===== src/rtl/hex_display_pkg.sv =====
// Purpose: shared constants, the display word payload and helpers for the
//          time-multiplexed hex display driver.
//   SEG_OFF       all segments dark (active low)
//   SEG_TABLE     16-entry hex -> {dp,g,f,e,d,c,b,a} active-low pattern, dp off
//   hex_word_t    display word: nibbles, dp mask, blank mask (sized for 8 digits)
//   f_lead_mask   leading-zero blank mask of a display value (digit 0 never set)
package hex_display_pkg;

    localparam int unsigned MAX_DIGITS = 8;
    localparam int unsigned SEL_W      = 3;

    localparam logic [7:0] SEG_OFF = 8'hFF;

    // Element i holds the pattern for nibble value i.
    localparam logic [15:0][7:0] SEG_TABLE = {
        8'h8E, 8'h86, 8'hA1, 8'hA7, 8'h83, 8'h88, 8'h90, 8'h80,
        8'hF8, 8'h82, 8'h92, 8'h99, 8'hB0, 8'hA4, 8'hF9, 8'hC0
    };

    typedef struct packed {
        logic [4*MAX_DIGITS-1:0] value;
        logic [MAX_DIGITS-1:0]   dp;
        logic [MAX_DIGITS-1:0]   blank;
    } hex_word_t;

    // 1 marks digits above the highest non-zero nibble.
    function automatic logic [MAX_DIGITS-1:0] f_lead_mask(input logic [4*MAX_DIGITS-1:0] value);
        logic [MAX_DIGITS-1:0] mask;
        logic                  seen;
        mask = '0;
        seen = 1'b0;
        for (int i = MAX_DIGITS - 1; i >= 1; i--) begin
            if (value[4*i +: 4] != 4'h0) seen = 1'b1;
            if (!seen) mask[i] = 1'b1;
        end
        return mask;
    endfunction

endpackage


===== src/rtl/m_hex_decoder.sv =====
// Purpose: hex nibble to active-low seven-segment pattern (dp bit left off).
//   i_nibble   in  4  hex digit
//   o_seg_n_c  out 8  {dp,g,f,e,d,c,b,a}, active low, combinational
module m_hex_decoder
    import hex_display_pkg::*;
(
    input  logic [3:0] i_nibble,
    output logic [7:0] o_seg_n_c
);

    assign o_seg_n_c = SEG_TABLE[i_nibble];

endmodule


===== src/rtl/m_hex_display_scan.sv =====
// Purpose: time-multiplexed N-digit hex driver for common-anode displays.
//   Holds a committed display word, scans one digit per slot, and commits a
//   pending word only at the frame wrap so a frame is never torn.
// Ports:
//   i_clk, i_rst       clock, asynchronous active-high reset
//   i_load             strobe capturing value/dp/blank as pending
//   i_value            4*N_DIGITS hex nibbles, digit 0 in [3:0]
//   i_dp_mask          per-digit decimal point
//   i_blank_mask       per-digit forced dark
//   i_enable           0 darkens outputs, scanning continues
//   o_seg_n            {dp,g,f,e,d,c,b,a}, active low, registered
//   o_an_n             one-hot-low anode select, registered
//   o_pending          load captured but not yet committed
//   o_frame_start      pulse in the cycle the scan wraps to digit 0
// Configuration: LEADING_ZERO_BLANK_EN darkens digits above the highest
//   non-zero nibble (digit 0 always shown, dp still honoured).
module m_hex_display_scan
    import hex_display_pkg::*;
#(
    parameter int unsigned N_DIGITS  = 4,
    parameter int unsigned SCAN_DIV  = 100000,
    parameter int unsigned BLANK_CYC = 16
) (
    input  logic                    i_clk,
    input  logic                    i_rst,
    input  logic                    i_load,
    input  logic [4*N_DIGITS-1:0]   i_value,
    input  logic [N_DIGITS-1:0]     i_dp_mask,
    input  logic [N_DIGITS-1:0]     i_blank_mask,
    input  logic                    i_enable,
    output logic [7:0]              o_seg_n,
    output logic [N_DIGITS-1:0]     o_an_n,
    output logic                    o_pending,
    output logic                    o_frame_start
);

    localparam int unsigned PRE_W = (SCAN_DIV > 1) ? $clog2(SCAN_DIV) : 1;
    localparam int unsigned IDX_W = (N_DIGITS > 1) ? $clog2(N_DIGITS) : 1;

    logic [PRE_W-1:0]    r_pre;
    logic [IDX_W-1:0]    r_idx;
    hex_word_t           r_pend_word;
    hex_word_t           r_commit_word;
    logic                r_pending;
    logic                r_frame_start;
    logic [7:0]          r_seg_n;
    logic [N_DIGITS-1:0] r_an_n;

    logic                w_tc;
    logic                w_wrap;
    logic [3:0]          w_nibble;
    logic [7:0]          w_pat_n;
    logic                w_dp;
    logic                w_blank;
    logic                w_lead;
    logic                w_dark;
    logic [MAX_DIGITS-1:0] w_lead_mask;
    logic [7:0]          w_seg_d;
    logic [N_DIGITS-1:0] w_an_d;

    assign w_tc   = (r_pre == PRE_W'(SCAN_DIV - 1));
    assign w_wrap = w_tc && (r_idx == IDX_W'(N_DIGITS - 1));

    // Prescaler and digit index.
    always_ff @(posedge i_clk or posedge i_rst) begin
        if (i_rst) begin
            r_pre         <= '0;
            r_idx         <= '0;
            r_frame_start <= 1'b0;
        end else begin
            r_frame_start <= w_wrap;
            if (w_tc) begin
                r_pre <= '0;
                r_idx <= w_wrap ? '0 : r_idx + IDX_W'(1);
            end else begin
                r_pre <= r_pre + PRE_W'(1);
            end
        end
    end

    // Pending/committed words: a load coinciding with the wrap stays pending,
    // the commit takes the older pending word.
    always_ff @(posedge i_clk or posedge i_rst) begin
        if (i_rst) begin
            r_pend_word   <= '0;
            r_commit_word <= '0;
            r_pending     <= 1'b0;
        end else begin
            if (w_wrap && r_pending) r_commit_word <= r_pend_word;
            if (i_load) begin
                r_pend_word <= '{value: 32'(i_value),
                                 dp:    8'(i_dp_mask),
                                 blank: 8'(i_blank_mask)};
                r_pending   <= 1'b1;
            end else if (w_wrap) begin
                r_pending   <= 1'b0;
            end
        end
    end

    // Single decoder fed by the currently scanned committed nibble.
    assign w_nibble = 4'(r_commit_word.value >> {r_idx, 2'b00});

    m_hex_decoder u_decoder (
        .i_nibble  (w_nibble),
        .o_seg_n_c (w_pat_n)
    );

    assign w_dp        = r_commit_word.dp[SEL_W'(r_idx)];
    assign w_blank     = r_commit_word.blank[SEL_W'(r_idx)];
    assign w_lead_mask = f_lead_mask(r_commit_word.value);

`ifdef LEADING_ZERO_BLANK_EN
    assign w_lead = w_lead_mask[SEL_W'(r_idx)];
`else
    assign w_lead = 1'b0 & w_lead_mask[SEL_W'(r_idx)];
`endif

    assign w_dark = (32'(r_pre) < BLANK_CYC) || !i_enable;

    // Next output values.
    always_comb begin
        w_seg_d = SEG_OFF;
        w_an_d  = '1;
        if (!w_dark) begin
            w_an_d = ~(N_DIGITS'(1) << r_idx);
            if (w_blank)     w_seg_d = SEG_OFF;
            else if (w_lead) w_seg_d = {~w_dp, 7'h7F};
            else             w_seg_d = {~w_dp, w_pat_n[6:0]};
        end
    end

    // Output register.
    always_ff @(posedge i_clk or posedge i_rst) begin
        if (i_rst) begin
            r_seg_n <= SEG_OFF;
            r_an_n  <= '1;
        end else begin
            r_seg_n <= w_seg_d;
            r_an_n  <= w_an_d;
        end
    end

    assign o_seg_n       = r_seg_n;
    assign o_an_n        = r_an_n;
    assign o_pending     = r_pending;
    assign o_frame_start = r_frame_start;

endmodule


===== config.mk =====
export PLATFORM = asap7
export DESIGN_NAME = m_hex_display_scan
export DESIGN_NICKNAME = d
export VERILOG_FILES = /design/src/rtl/hex_display_pkg.sv /design/src/rtl/m_hex_decoder.sv /design/src/rtl/m_hex_display_scan.sv
export SDC_FILE = /design/constraint.sdc
export NUM_CORES = 1
export LEC_CHECK = 0
export BUFFER_PORTS_ARGS = -buffer_cell BUFx3_ASAP7_75t_R
export CAP_MARGIN = 5
export CORE_MARGIN = 2.5
export CORE_UTILIZATION = 25
export CORNER = WC
export CTS_BUF_LIST = BUFx4_ASAP7_75t_R BUFx8_ASAP7_75t_R
export DETAILED_ROUTE_END_ITERATION = 12
export SYNTH_ARGS = -nofsm -noshare
export SYNTH_HDL_FRONTEND = slang
export SYNTH_SLANG_ARGS = --single-unit

===== constraint.sdc =====
# times in ps, capacitances in fF
create_clock -name i_clk -period 571 [get_ports i_clk]
set_clock_uncertainty 5 [all_clocks]
set_input_delay 57.1 -clock i_clk [delete_from_list [all_inputs] [get_ports i_clk]]
set_output_delay 57.1 -clock i_clk [all_outputs]
set_load 2 [all_outputs]

==> key figures, run 1 <==
Place
  • Placer Congestion: about 0.53
  • Port Buffers: 41
  • Area post-placement: 67.1 sq um
  • Final HPWL DP: 755 um

Floorplan
  • Die height: around 20 um
  • Die W: 20.2 um
  • Die area: 407 sq um
  • Std-Cell Rows: 55
  • Initial Util: 25.7%
  • Core area: 225 sq um
  • Ports: 42

Power and ir drop
  • PD cells: 2770 mW/mm^2
  • Internal: roughly 130 uW
  • Share of power burned in registers: between 40 and 50%
  • Leakage Power: 0.727 uW
  • Clock Power Share: around 39%
  • Gate power share: 11.7%
  • Maximum vdd drop: 1.10 mV
  • Net Switching: approximately 64 uW
  • Switching part of the total: 32.3%

Drt
  • Drt via density: 5.74
  • Drt wl/cell: 1.60 um
  • Routed wire length: 1010 um
  • Vias: 3615
  • Pre-antenna DRT Iters: 4
  • # DRC: 0
  • Post-route ant nets: 0
  • 1st-iter DRT viols: 121

Worst setup path
  • Setup crit end kind: flip-flop
  • Slowest cell delay on critical path: around 120 ps
  • Worst Setup Start Kind: flip-flop
  • Setup CP Type: reg2reg
  • Worst Path Required: 630 ps
  • CP Max Fanout: 33
  • Arr. time, crit path: about 560 ps
  • CP max-delay cell: DFFASRHQNx1
  • Crit path top cell by count: OR5x1
  • CP cell instances: OR5x1 > OR5x1 > BUFx3 > AND2x2 > AOI21x1

Global routing
  • First-pass GRT wire length: 1660 um
  • Pin count of the biggest net entering global routing: 62
  • M4 Usage GRT: 1.73%
  • M3 Track Usage GR: between 5 and 6%
  • Grt peak-use layer: M2
  • Vias in the first global route: 3334
  • GRT Overall Usage: about 3.1%
  • Grt M2 use: 6.98%
  • Grt total ovfl: 0

Clock tree
  • CTS tree: done
  • Number of CTS-inserted buffers: 9
  • CTS H-tree depth: 3
  • Clock transition at path regs: 41 ps
  • Clock Latency Late Sink: about 96 ps
  • Clock buffer depth: 2
  • Post-CTS setup buffer count: 0
  • Root Driver: BUFx4
  • CTS sink cnt: ~80

Run
  • Max-Cap Viols: 0

Synthesis
  • Synth Warn #: 1
  • Ys async rst share: 100%
  • Yosys cell types: 34
  • Post-synthesis cell count: 355
  • Synth Area per Inst: 0.162 sq um
  • Top FF cell, synth: DFFASRHQNx1
  • #FFs+latches synth: slightly above 80
  • Mapped Area: 57.6 sq um
  • Post-synthesis sequential area ratio: between 50% and 60%

Timing
  • Hold Vio Cnt, Final: 0
  • Setup TNS: 0 ps
  • Final setup viols: 0
  • Final Cycle Share: 87.2%
  • Worst rel slew slack: between 20% and 30%
  • Unrepaired setup endpoints after global routing: false
  • Fin. max-slew vios: 0
  • Min Tclk post-route: 498 ps
  • Max Clk Rate: 2010 MHz
  • Slew @ Worst Pin: approximately 240 ps

Layout
  • Nets: about 540
  • Area of the multi-input gates: 23.9 sq um
  • Share of cells above drive strength 1: 40.4%
  • Post-route cell area: 71.6 sq um
  • Reg area: 30.7 sq um
  • # fillers: 1034
  • Area delta synth->final: 24.3%
  • Ant diodes: 0
  • Final Core Density: 31.9%

Min path
  • Hold Crit Class: in2reg

Status
  • Status: finished clean
-- critical path, delay by kind of cell (launching register included) --
kind / cells / cell delay, ps
buffers and inverters: 1 / 70
and+or+nand+nor: 3 / 241
DFF: 1 / 123
AOI/OAI and AO/OA: 1 / 19
-- logic make-up after synthesis --
logic type	share of synthesized area, %
buffers and inverters	5.14
AND/OR/NAND/NOR	17.8
AO/OA/AOI/OAI	19.9
adder cells (fa/ha/maj)	0.228
other	0.0759
XOR/XNOR	3.62
flip-flops	53.3
-- cell type report --
class                           count  area share (%)
Clock buffer                        9            1.28
Clock inverter                      7            1.20
Inverter                           35            2.22
Multi-Input combinational cell    221            33.4
Sequential cell                    81            42.9
Tap cell                          110            4.48
Tie cell                           81            4.95
Timing Repair Buffer               86            9.63
-- cell usage after synthesis, types with 3 or more instances --
library cell | n | area share, %
INVx1 | 35 | 2.7
AOI211x1 | 5 | 1.5
NOR2x1 | 5 | 0.76
AO21x1 | 9 | 1.4
OA21x2 | 34 | 6.0
OR4x1 | 5 | 0.89
NAND2x1 | 43 | 6.5
OR2x2 | 5 | 0.76
DFFASRHQNx1 | 81 | 53
AO211x2 | 6 | 2.4
BUFx2 | 12 | 1.5
XOR2x2 | 9 | 2.5
AO221x1 | 6 | 1.5
XNOR2x2 | 4 | 1.1
BUFx3 | 3 | 0.46
OAI21x1 | 6 | 1.2
AOI21x1 | 15 | 3.0
OA211x2 | 9 | 1.8
AND2x2 | 34 | 5.2
OR3x1 | 12 | 1.8
-- final timing paths --
path,start,endpoint,slack (ps),cells past startpoint
max,r_pre[0]$_DFF_PP0_,r_commit_word[23]$_DFFE_PP0P_,73,5
min,i_value[12],r_pend_word[28]$_DFFE_PP0P_,8,3
max reg2reg,r_pre[0]$_DFF_PP0_,r_commit_word[23]$_DFFE_PP0P_,73,5
min reg2reg,r_pend_word[20]$_DFFE_PP0P_,r_commit_word[20]$_DFFE_PP0P_,74,1
max in group asynchronous,i_rst,r_commit_word[26]$_DFFE_PP0P_,357,4
min in group asynchronous,i_rst,r_pend_word[8]$_DFFE_PP0P_,19,3
-- placed cells by master (no fill, tap or decap), types with 2 or more instances in the layout --
cell type and count:
BUFx4 9, AO21x1 9, XOR2x2 9, NOR2x1 5, OA211x2 9, AO221x1 6, OR5x1 2, DFFASRHQNx1 81
AND2x2 34, INVx1 33, OA21x2 34, INVx3 2, OAI21x1 6, TIEHIx1 81, OR3x1 12, AOI21x1 15
XNOR2x2 4, AOI211x1 5, AND3x1 2, NAND2x1 43, BUFx2 43, BUFx3 43, INVx6 2, OR2x2 5
OR4x1 5, INVx2 2, AO211x2 6
-- sequential cells by signal (all words and copies together), names as in the netlist --
| name | flops |
|---|---|
| o_an_n | 4 |
| r_commit_word | 24 |
| o_pending | 1 |
| r_pend_word | 24 |
| r_pre | 17 |
| o_frame_start | 1 |
| r_idx | 2 |
| o_seg_n | 8 |
-- timing repair --
item | 4_1_cts | 5_1_grt
hold buffers | 25 | 13
hold endpoints to repair | 25 | 26
resized for setup | 0 | 0
-- metrics by stage --
stage	cells	hold WS [ps]	worst slack, ps	power [uW]
final	630	7.78	73.3	198
after detailed placement	576	79.8	80.3	121
after floorplan	435	58.7	82.3	115
after CTS	617	1.52	74.9	199
after global placement	576	79.4	84.6	120
after global routing	630	0.375	56.4	207
-- power groups by stage --
| stage | clock network (uW) | logic, uW | registers, uW |
|---|---|---|---|
| finish | 77.2 | 23.3 | 97.7 |
| floorplan | 0 | 14.3 | 100 |
| global route | 83.6 | 25.0 | 98.1 |
| CTS | 78.8 | 22.3 | 97.8 |
| detailed placement | 0 | 19.9 | 101 |
| global placement | 0 | 19.8 | 101 |
-- layer usage --
layer | routed length (um) | part of all wire, %
M4 | 94 | 9.3
M6 | 0 | 0
M2 | 424 | 42
M7 | 0 | 0
M5 | 38 | 3.8
M3 | 453 | 45
Power figures use the tool's default switching activity.
==> run 2, diff against run 1 <==
Settings changed: ABC_AREA set to 1, REMOVE_ABC_BUFFERS set to 1, SETUP_SLACK_MARGIN set to 5.0.
==> run 2 against run 1 <==
Effect of this change:
- setup slack got worse by 6.3 ps
- global-route usage about the same
- non-clock buffer count increased by 11
- clock power decreased by 3.5%
- sequential cell count unchanged
- wire length increased by 13%
- synthesized cell count increased by 33%
- die area increased by 14%
- area after synthesis increased by 19%
- fmax decreased by 1.2%
- largest cell class unchanged
==> key figures, run 2 <==
Worst setup path
  • Arr. time, crit path: roughly 570 ps
  • Slowest cell delay on critical path: 161 ps
  • CP cell instances: BUFx6f > NOR2x1 > INVx1 > AOI21x1 > NOR2x2 > NAND2x1 > AND2x4 > OAI21x1 > NAND2x2
  • CP max-delay cell: DFFASRHQNx1
  • Setup crit end kind: flip-flop
  • Worst Setup Start Kind: flip-flop
  • CP Max Fanout: 9
  • Setup CP Type: reg2reg
  • R2R setup slack: 67 ps
  • Worst Path Required: 633 ps

Place
  • Port Buffers: 41
  • Placer Congestion: about 0.55
  • Final HPWL DP: 866 um
  • Setup WS pre-CTS: 72.0 ps

Global routing
  • Pin count of the biggest net entering global routing: 57
  • First-pass GRT wire length: roughly 1900 um
  • GRT Overall Usage: 3.11%
  • Grt total ovfl: 0
  • Vias in the first global route: 3683

Layout
  • Commonest non-fill, non-tap cells in the layout: 83 x INVx1, 81 x DFFASRHQNx1, 81 x TIEHIx1
  • Ant diodes: 0
  • Area delta synth->final: 19.7%
  • Share of cells above drive strength 1: 25.9%
  • Most common cell after layout, fill and taps aside: INVx1
  • # fillers: 1291
  • Nets: 669
  • Largest regs: r_commit_word x24, r_pend_word x24, r_pre x17

Drt
  • 1st-iter DRT viols: 93
  • Routed wire length: 1140 um
  • # DRC: 0
  • Vias: 4058
  • Post-route ant nets: 0
  • Pre-antenna DRT Iters: 3
  • Drt via density: 5.30
  • Drt wl/cell: 1.48 um

Synthesis
  • Cell taking the most area after synthesis: DFFASRHQNx1
  • Post-synthesis cell count: 472
  • Yosys cell types: 34
  • #FFs+latches synth: 81
  • Post-synthesis sequential area ratio: 44.8%
  • Synth Warn #: 1
  • Synth Area per Inst: 0.145 sq um
  • Cell with the most instances after synthesis: INVx1
  • Yosys top cell area share: 44.8%
  • Ys async rst share: between 90% and 100%
  • Mapped Area: between 60 and 70 sq um
  • Top FF cell, synth: DFFASRHQNx1
  • Most frequent cells after synthesis: 84 x INVx1, 81 x DFFASRHQNx1, 80 x NOR2x1
  • Top cells by area, synth: DFFASRHQNx1 45%, NOR2x1 10%, NOR3x1 6.3%, AOI21x1 5.4%, INVx1 5.4%

Timing
  • Setup TNS: 0 ps
  • Hold Vio Cnt, Final: 0
  • Final setup viols: 0
  • Worst rel slew slack: 30.0%
  • Fin. max-slew vios: 0
  • Min Tclk post-route: between 500 and 600 ps
  • Final Cycle Share: between 80% and 90%
  • Max Clk Rate: just under 2000 MHz
  • WHS: slightly above 7 ps
  • Unrepaired setup endpoints after global routing: false
  • Final setup margin: about 67 ps
  • Slew @ Worst Pin: 224 ps

Clock tree
  • Clock transition at path regs: 38 ps
  • CTS H-tree depth: 3
  • Clock buffer depth: 2
  • Root Driver: BUFx4
  • Number of CTS-inserted buffers: 9
  • CTS sink cnt: 81
  • Post-CTS setup buffer count: 0
  • CTS tree: done
  • Clock Latency Late Sink: 94 ps

Run
  • Max-Cap Viols: 0

Floorplan
  • Std-Cell Rows: 60
  • Core area: between 200 and 300 sq um
  • Die area: approximately 460 sq um
  • Initial Util: 25.6%
  • Ports: 42
  • Die W: approximately 22 um
  • Die height: between 20 and 25 um

Status
  • Status: finished clean

Power and ir drop
  • Maximum vdd drop: 1.15 mV
  • Leakage Power: 0.836 uW
  • PD cells: approximately 2400 mW/mm^2

Min path
  • Hold Crit Class: in2reg
==> run 2: cell types whose count changed in the layout (fill, tap and decap cells not counted), sizes merged, moves of 9 or more <==
cell   delta
NOR2     +84
OA21     -32
OA211     -9
AOI21    +17
OR3      -10
BUF      +13
NOR3     +26
AND2     -26
OAI21    +12
AO21     +19
INV      +57
==> run 2: layout make-up <==
| type | instances | area [sq um] | share of cell area, % |
|---|---|---|---|
| Clock inverter | 5 | 0.379 | 0.462 |
| Multi-Input combinational cell | 278 | 30.6 | 37.3 |
| Tap cell | 120 | 3.50 | 4.26 |
| Inverter | 93 | 4.39 | 5.35 |
| Sequential cell | 81 | 30.7 | 37.4 |
| Timing Repair Buffer | 97 | 7.81 | 9.52 |
| Clock buffer | 11 | 1.12 | 1.37 |
| Tie cell | 81 | 3.54 | 4.32 |
==> run 2: routing by layer <==
metal  routed length, um  global-route usage [%]
M7                     0                       0
M6                     0                       0
M5                    44                    1.22
M4                    68                    1.21
M3                   501                    5.42
M2                   522                    7.46
==> run 2: where the power goes <==
group	leakage [uW]	internal, uW	switching (uW)
sequential	0.176	92.2	2.63
combinational	0.636	11.2	13.7
clock	0.0238	29.9	44.5
total	0.836	133	60.9
==> run 2: worst paths after layout <==
check | to | depth (start not counted) | startpoint
hold / removal | o_an_n[3]$_DFF_PP1_ | 4 | i_enable
hold reg to reg | r_pre[0]$_DFF_PP0_ | 0 | r_pre[0]$_DFF_PP0_
setup / recovery | o_seg_n[1]$_DFF_PP1_ | 9 | r_idx[0]$_DFFE_PP0P_
max in group asynchronous | r_pend_word[23]$_DFFE_PP0P_ | 4 | i_rst
min in group asynchronous | r_commit_word[11]$_DFFE_PP0P_ | 3 | i_rst
setup reg to reg | o_seg_n[1]$_DFF_PP1_ | 9 | r_idx[0]$_DFFE_PP0P_
==> run 2: cell families after synthesis <==
| group | share of synthesized area [%] |
|---|---|
| AOI/OAI and AO/OA | 13.4 |
| xor gates and xnor gates | 2.57 |
| adders and majority gates | 0.191 |
| buffers and inverters | 10.5 |
| DFF | 44.8 |
| other | 0.0638 |
| and+or+nand+nor | 28.5 |
==> run 2: stage by stage <==
step                      total power, uW  instances  cell area [sq um]  utilization [%]
after floorplan                       112        533               69.2                -
after global placement                119        702               77.1             28.8
after detailed placement              119        702               77.1             28.8
after CTS                             196        744               80.5             30.1
after global routing                  204        766               82.1             30.7
final                                 195        766               82.1             30.7
==> run 2: worst max-delay path, delay by kind of cell (launching register included) <==
family                 cells  cell delay [ps]
buffers and inverters      2               82
DFF                        1              161
and+or+nand+nor            5              178
AOI/OAI and AO/OA          2               47
==> run 2: what timing repair did <==
action,CTS,global route
hold buffers,26,22
resized for setup,0,0
hold endpoints to repair,34,22
==> run 3, diff against run 2 <==
Settings changed: MAX_ROUTING_LAYER set to M5.
==> run 3 against run 2 <==
Effect of this change:
- clock-buffer cell count unchanged
- largest power group unchanged
- die area unchanged
- critical path type unchanged
- critical path depth is the same
- global-route usage rose by 0.94 points
- critical endpoint unchanged
- combinational power about the same
==> key figures, run 3 (same netlist as run 2, synthesis figures left out) <==
Status
  • Status: finished clean

Layout
  • Area delta synth->final: 19.6%
  • # fillers: 1260
  • Nets: 668
  • Share of cells above drive strength 1: 25.7%
  • Most common cell after layout, fill and taps aside: INVx1
  • Final Core Density: 30.6%
  • Largest regs: r_commit_word x24, r_pend_word x24, r_pre x17
  • Ant diodes: 0
  • Commonest non-fill, non-tap cells in the layout: 83 x INVx1, 81 x DFFASRHQNx1, 81 x TIEHIx1

Worst setup path
  • CP max-delay cell: DFFASRHQNx1
  • Worst Setup Start Kind: flip-flop
  • Setup CP Type: reg2reg
  • CP Max Fanout: 9
  • Slowest cell delay on critical path: approximately 160 ps
  • Worst Path Required: 633 ps
  • Arr. time, crit path: ~560 ps
  • CP cell instances: BUFx6f > NOR2x1 > INVx1 > AOI21x1 > NOR2x2 > NAND2x1 > AND2x4 > OAI21x1 > NAND2x2
  • Setup crit end kind: flip-flop

Drt
  • Vias: 4058
  • 1st-iter DRT viols: 114
  • Drt wl/cell: 1.49 um
  • # DRC: 0
  • Routed wire length: 1140 um
  • Drt via density: 5.30
  • Pre-antenna DRT Iters: 4
  • Post-route ant nets: 0

Clock tree
  • Number of CTS-inserted buffers: 9
  • Clock buffer depth: 2
  • CTS Hold Bufs: 25
  • Post-CTS setup buffer count: 0
  • Clock transition at path regs: 38 ps
  • Clock Latency Late Sink: 95 ps
  • CTS H-tree depth: 3
  • CTS sink cnt: 81
  • CTS tree: done
  • Post-cts sizing count: 0
  • Root Driver: BUFx4

Power and ir drop
  • Leakage Power: approximately 0.83 uW
  • Maximum vdd drop: 0.852 mV
  • PD cells: approximately 2400 mW/mm^2

Place
  • Port Buffers: 41
  • Placer Congestion: 0.583
  • Final HPWL DP: 870 um

Floorplan
  • Die area: 465 sq um
  • Std-Cell Rows: 60
  • Ports: 42
  • Core area: between 200 and 300 sq um
  • Initial Util: 25.6%
  • Die W: 21.6 um
  • Die height: 21.6 um

Global routing
  • First-pass GRT wire length: ~1900 um
  • Grt total ovfl: 0
  • Pin count of the biggest net entering global routing: 57
  • GRT Overall Usage: 4.04%
  • Vias in the first global route: roughly 3.8k

Timing
  • Unrepaired setup endpoints after global routing: false
  • Final Cycle Share: 87.1%
  • Fin. max-slew vios: 0
  • WHS: between 3 and 4 ps
  • Final setup viols: 0
  • Min Tclk post-route: 497 ps
  • Slew @ Worst Pin: 223 ps
  • Worst rel slew slack: between 30% and 40%
  • Hold Vio Cnt, Final: 0
  • Max Clk Rate: ~2000 MHz

Min path
  • Hold Crit Class: in2reg

Run
  • Max-Cap Viols: 0
==> run 3: changes by cell type in the layout (fill, tap and decap cells not counted) <==
| cell | before | now |
|---|---|---|
| INVx4 | 2 | 3 |
| BUFx2 | 52 | 51 |
| INVx2 | 8 | 7 |
| INVx3 | 2 | 3 |
| INVx5 | 2 | 1 |
==> run 3: where the power goes <==
| part | switching [uW] | internal [uW] |
|---|---|---|
| logic | 13.6 | 11.1 |
| clock network | 45.1 | 29.9 |
| registers | 2.64 | 92.2 |
| total | 61.4 | 133 |
==> run 3: path summary, 6_finish.rpt <==
kind                                       from                           end  slack, ps  depth (start not counted)
min in group asynchronous                 i_rst  r_commit_word[3]$_DFFE_PP0P_         25                          3
setup reg to reg           r_idx[0]$_DFFE_PP0P_          o_seg_n[1]$_DFF_PP1_         74                          9
max in group asynchronous                 i_rst   r_pend_word[20]$_DFFE_PP0P_        376                          4
hold reg to reg              r_pre[0]$_DFF_PP0_            r_pre[0]$_DFF_PP0_         84                          0
hold / removal                         i_enable           o_an_n[3]$_DFF_PP1_          4                          4
setup / recovery           r_idx[0]$_DFFE_PP0P_          o_seg_n[1]$_DFF_PP1_         74                          9
==> run 3: metal layers <==
| metal | track usage [%] | vias up | part of all wire (%) | wire length, um |
|---|---|---|---|---|
| M1 | - | 1701 | - | - |
| M2 | 7.13 | 2236 | 45 | 506 |
| M3 | 5.51 | 100 | 44 | 505 |
| M4 | 1.39 | 21 | 7.1 | 81 |
| M5 | 1.26 | 0 | 3.9 | 44 |
| M6 | - | 0 | 0 | 0 |
| M7 | - | - | 0 | 0 |
==> run 3: metrics by stage <==
stage	TNS [ps]	total power [uW]	instance area, sq um	std cells	setup WS (ps)
finish	0	195	82.0	765	73.8
global route	0	204	82.0	765	52.8
floorplan	-194	112	69.2	533	-16.1
global placement	0	119	77.1	702	80.2
CTS	0	196	80.4	743	70.9
detailed placement	0	119	77.1	702	72.9
==> run 3: area by class of cell <==
type | count | area [sq um] | area share (%)
clock buffers | 11 | 1.12 | 1.37
flip-flops and latches | 81 | 30.7 | 37.4
inverters | 93 | 4.39 | 5.35
clock inverters | 5 | 0.379 | 0.462
tie cells | 81 | 3.54 | 4.32
repair buffers | 96 | 7.74 | 9.44
well taps | 120 | 3.50 | 4.27
multi-input cells | 278 | 30.6 | 37.3
==> run 3: worst max-delay path: cells and delay by family, from the launching register on <==
| family | cells | cell delay [ps] |
|---|---|---|
| simple gates | 5 | 176 |
| compound gates | 2 | 47 |
| flops | 1 | 160 |
| buf+inv | 2 | 81 |
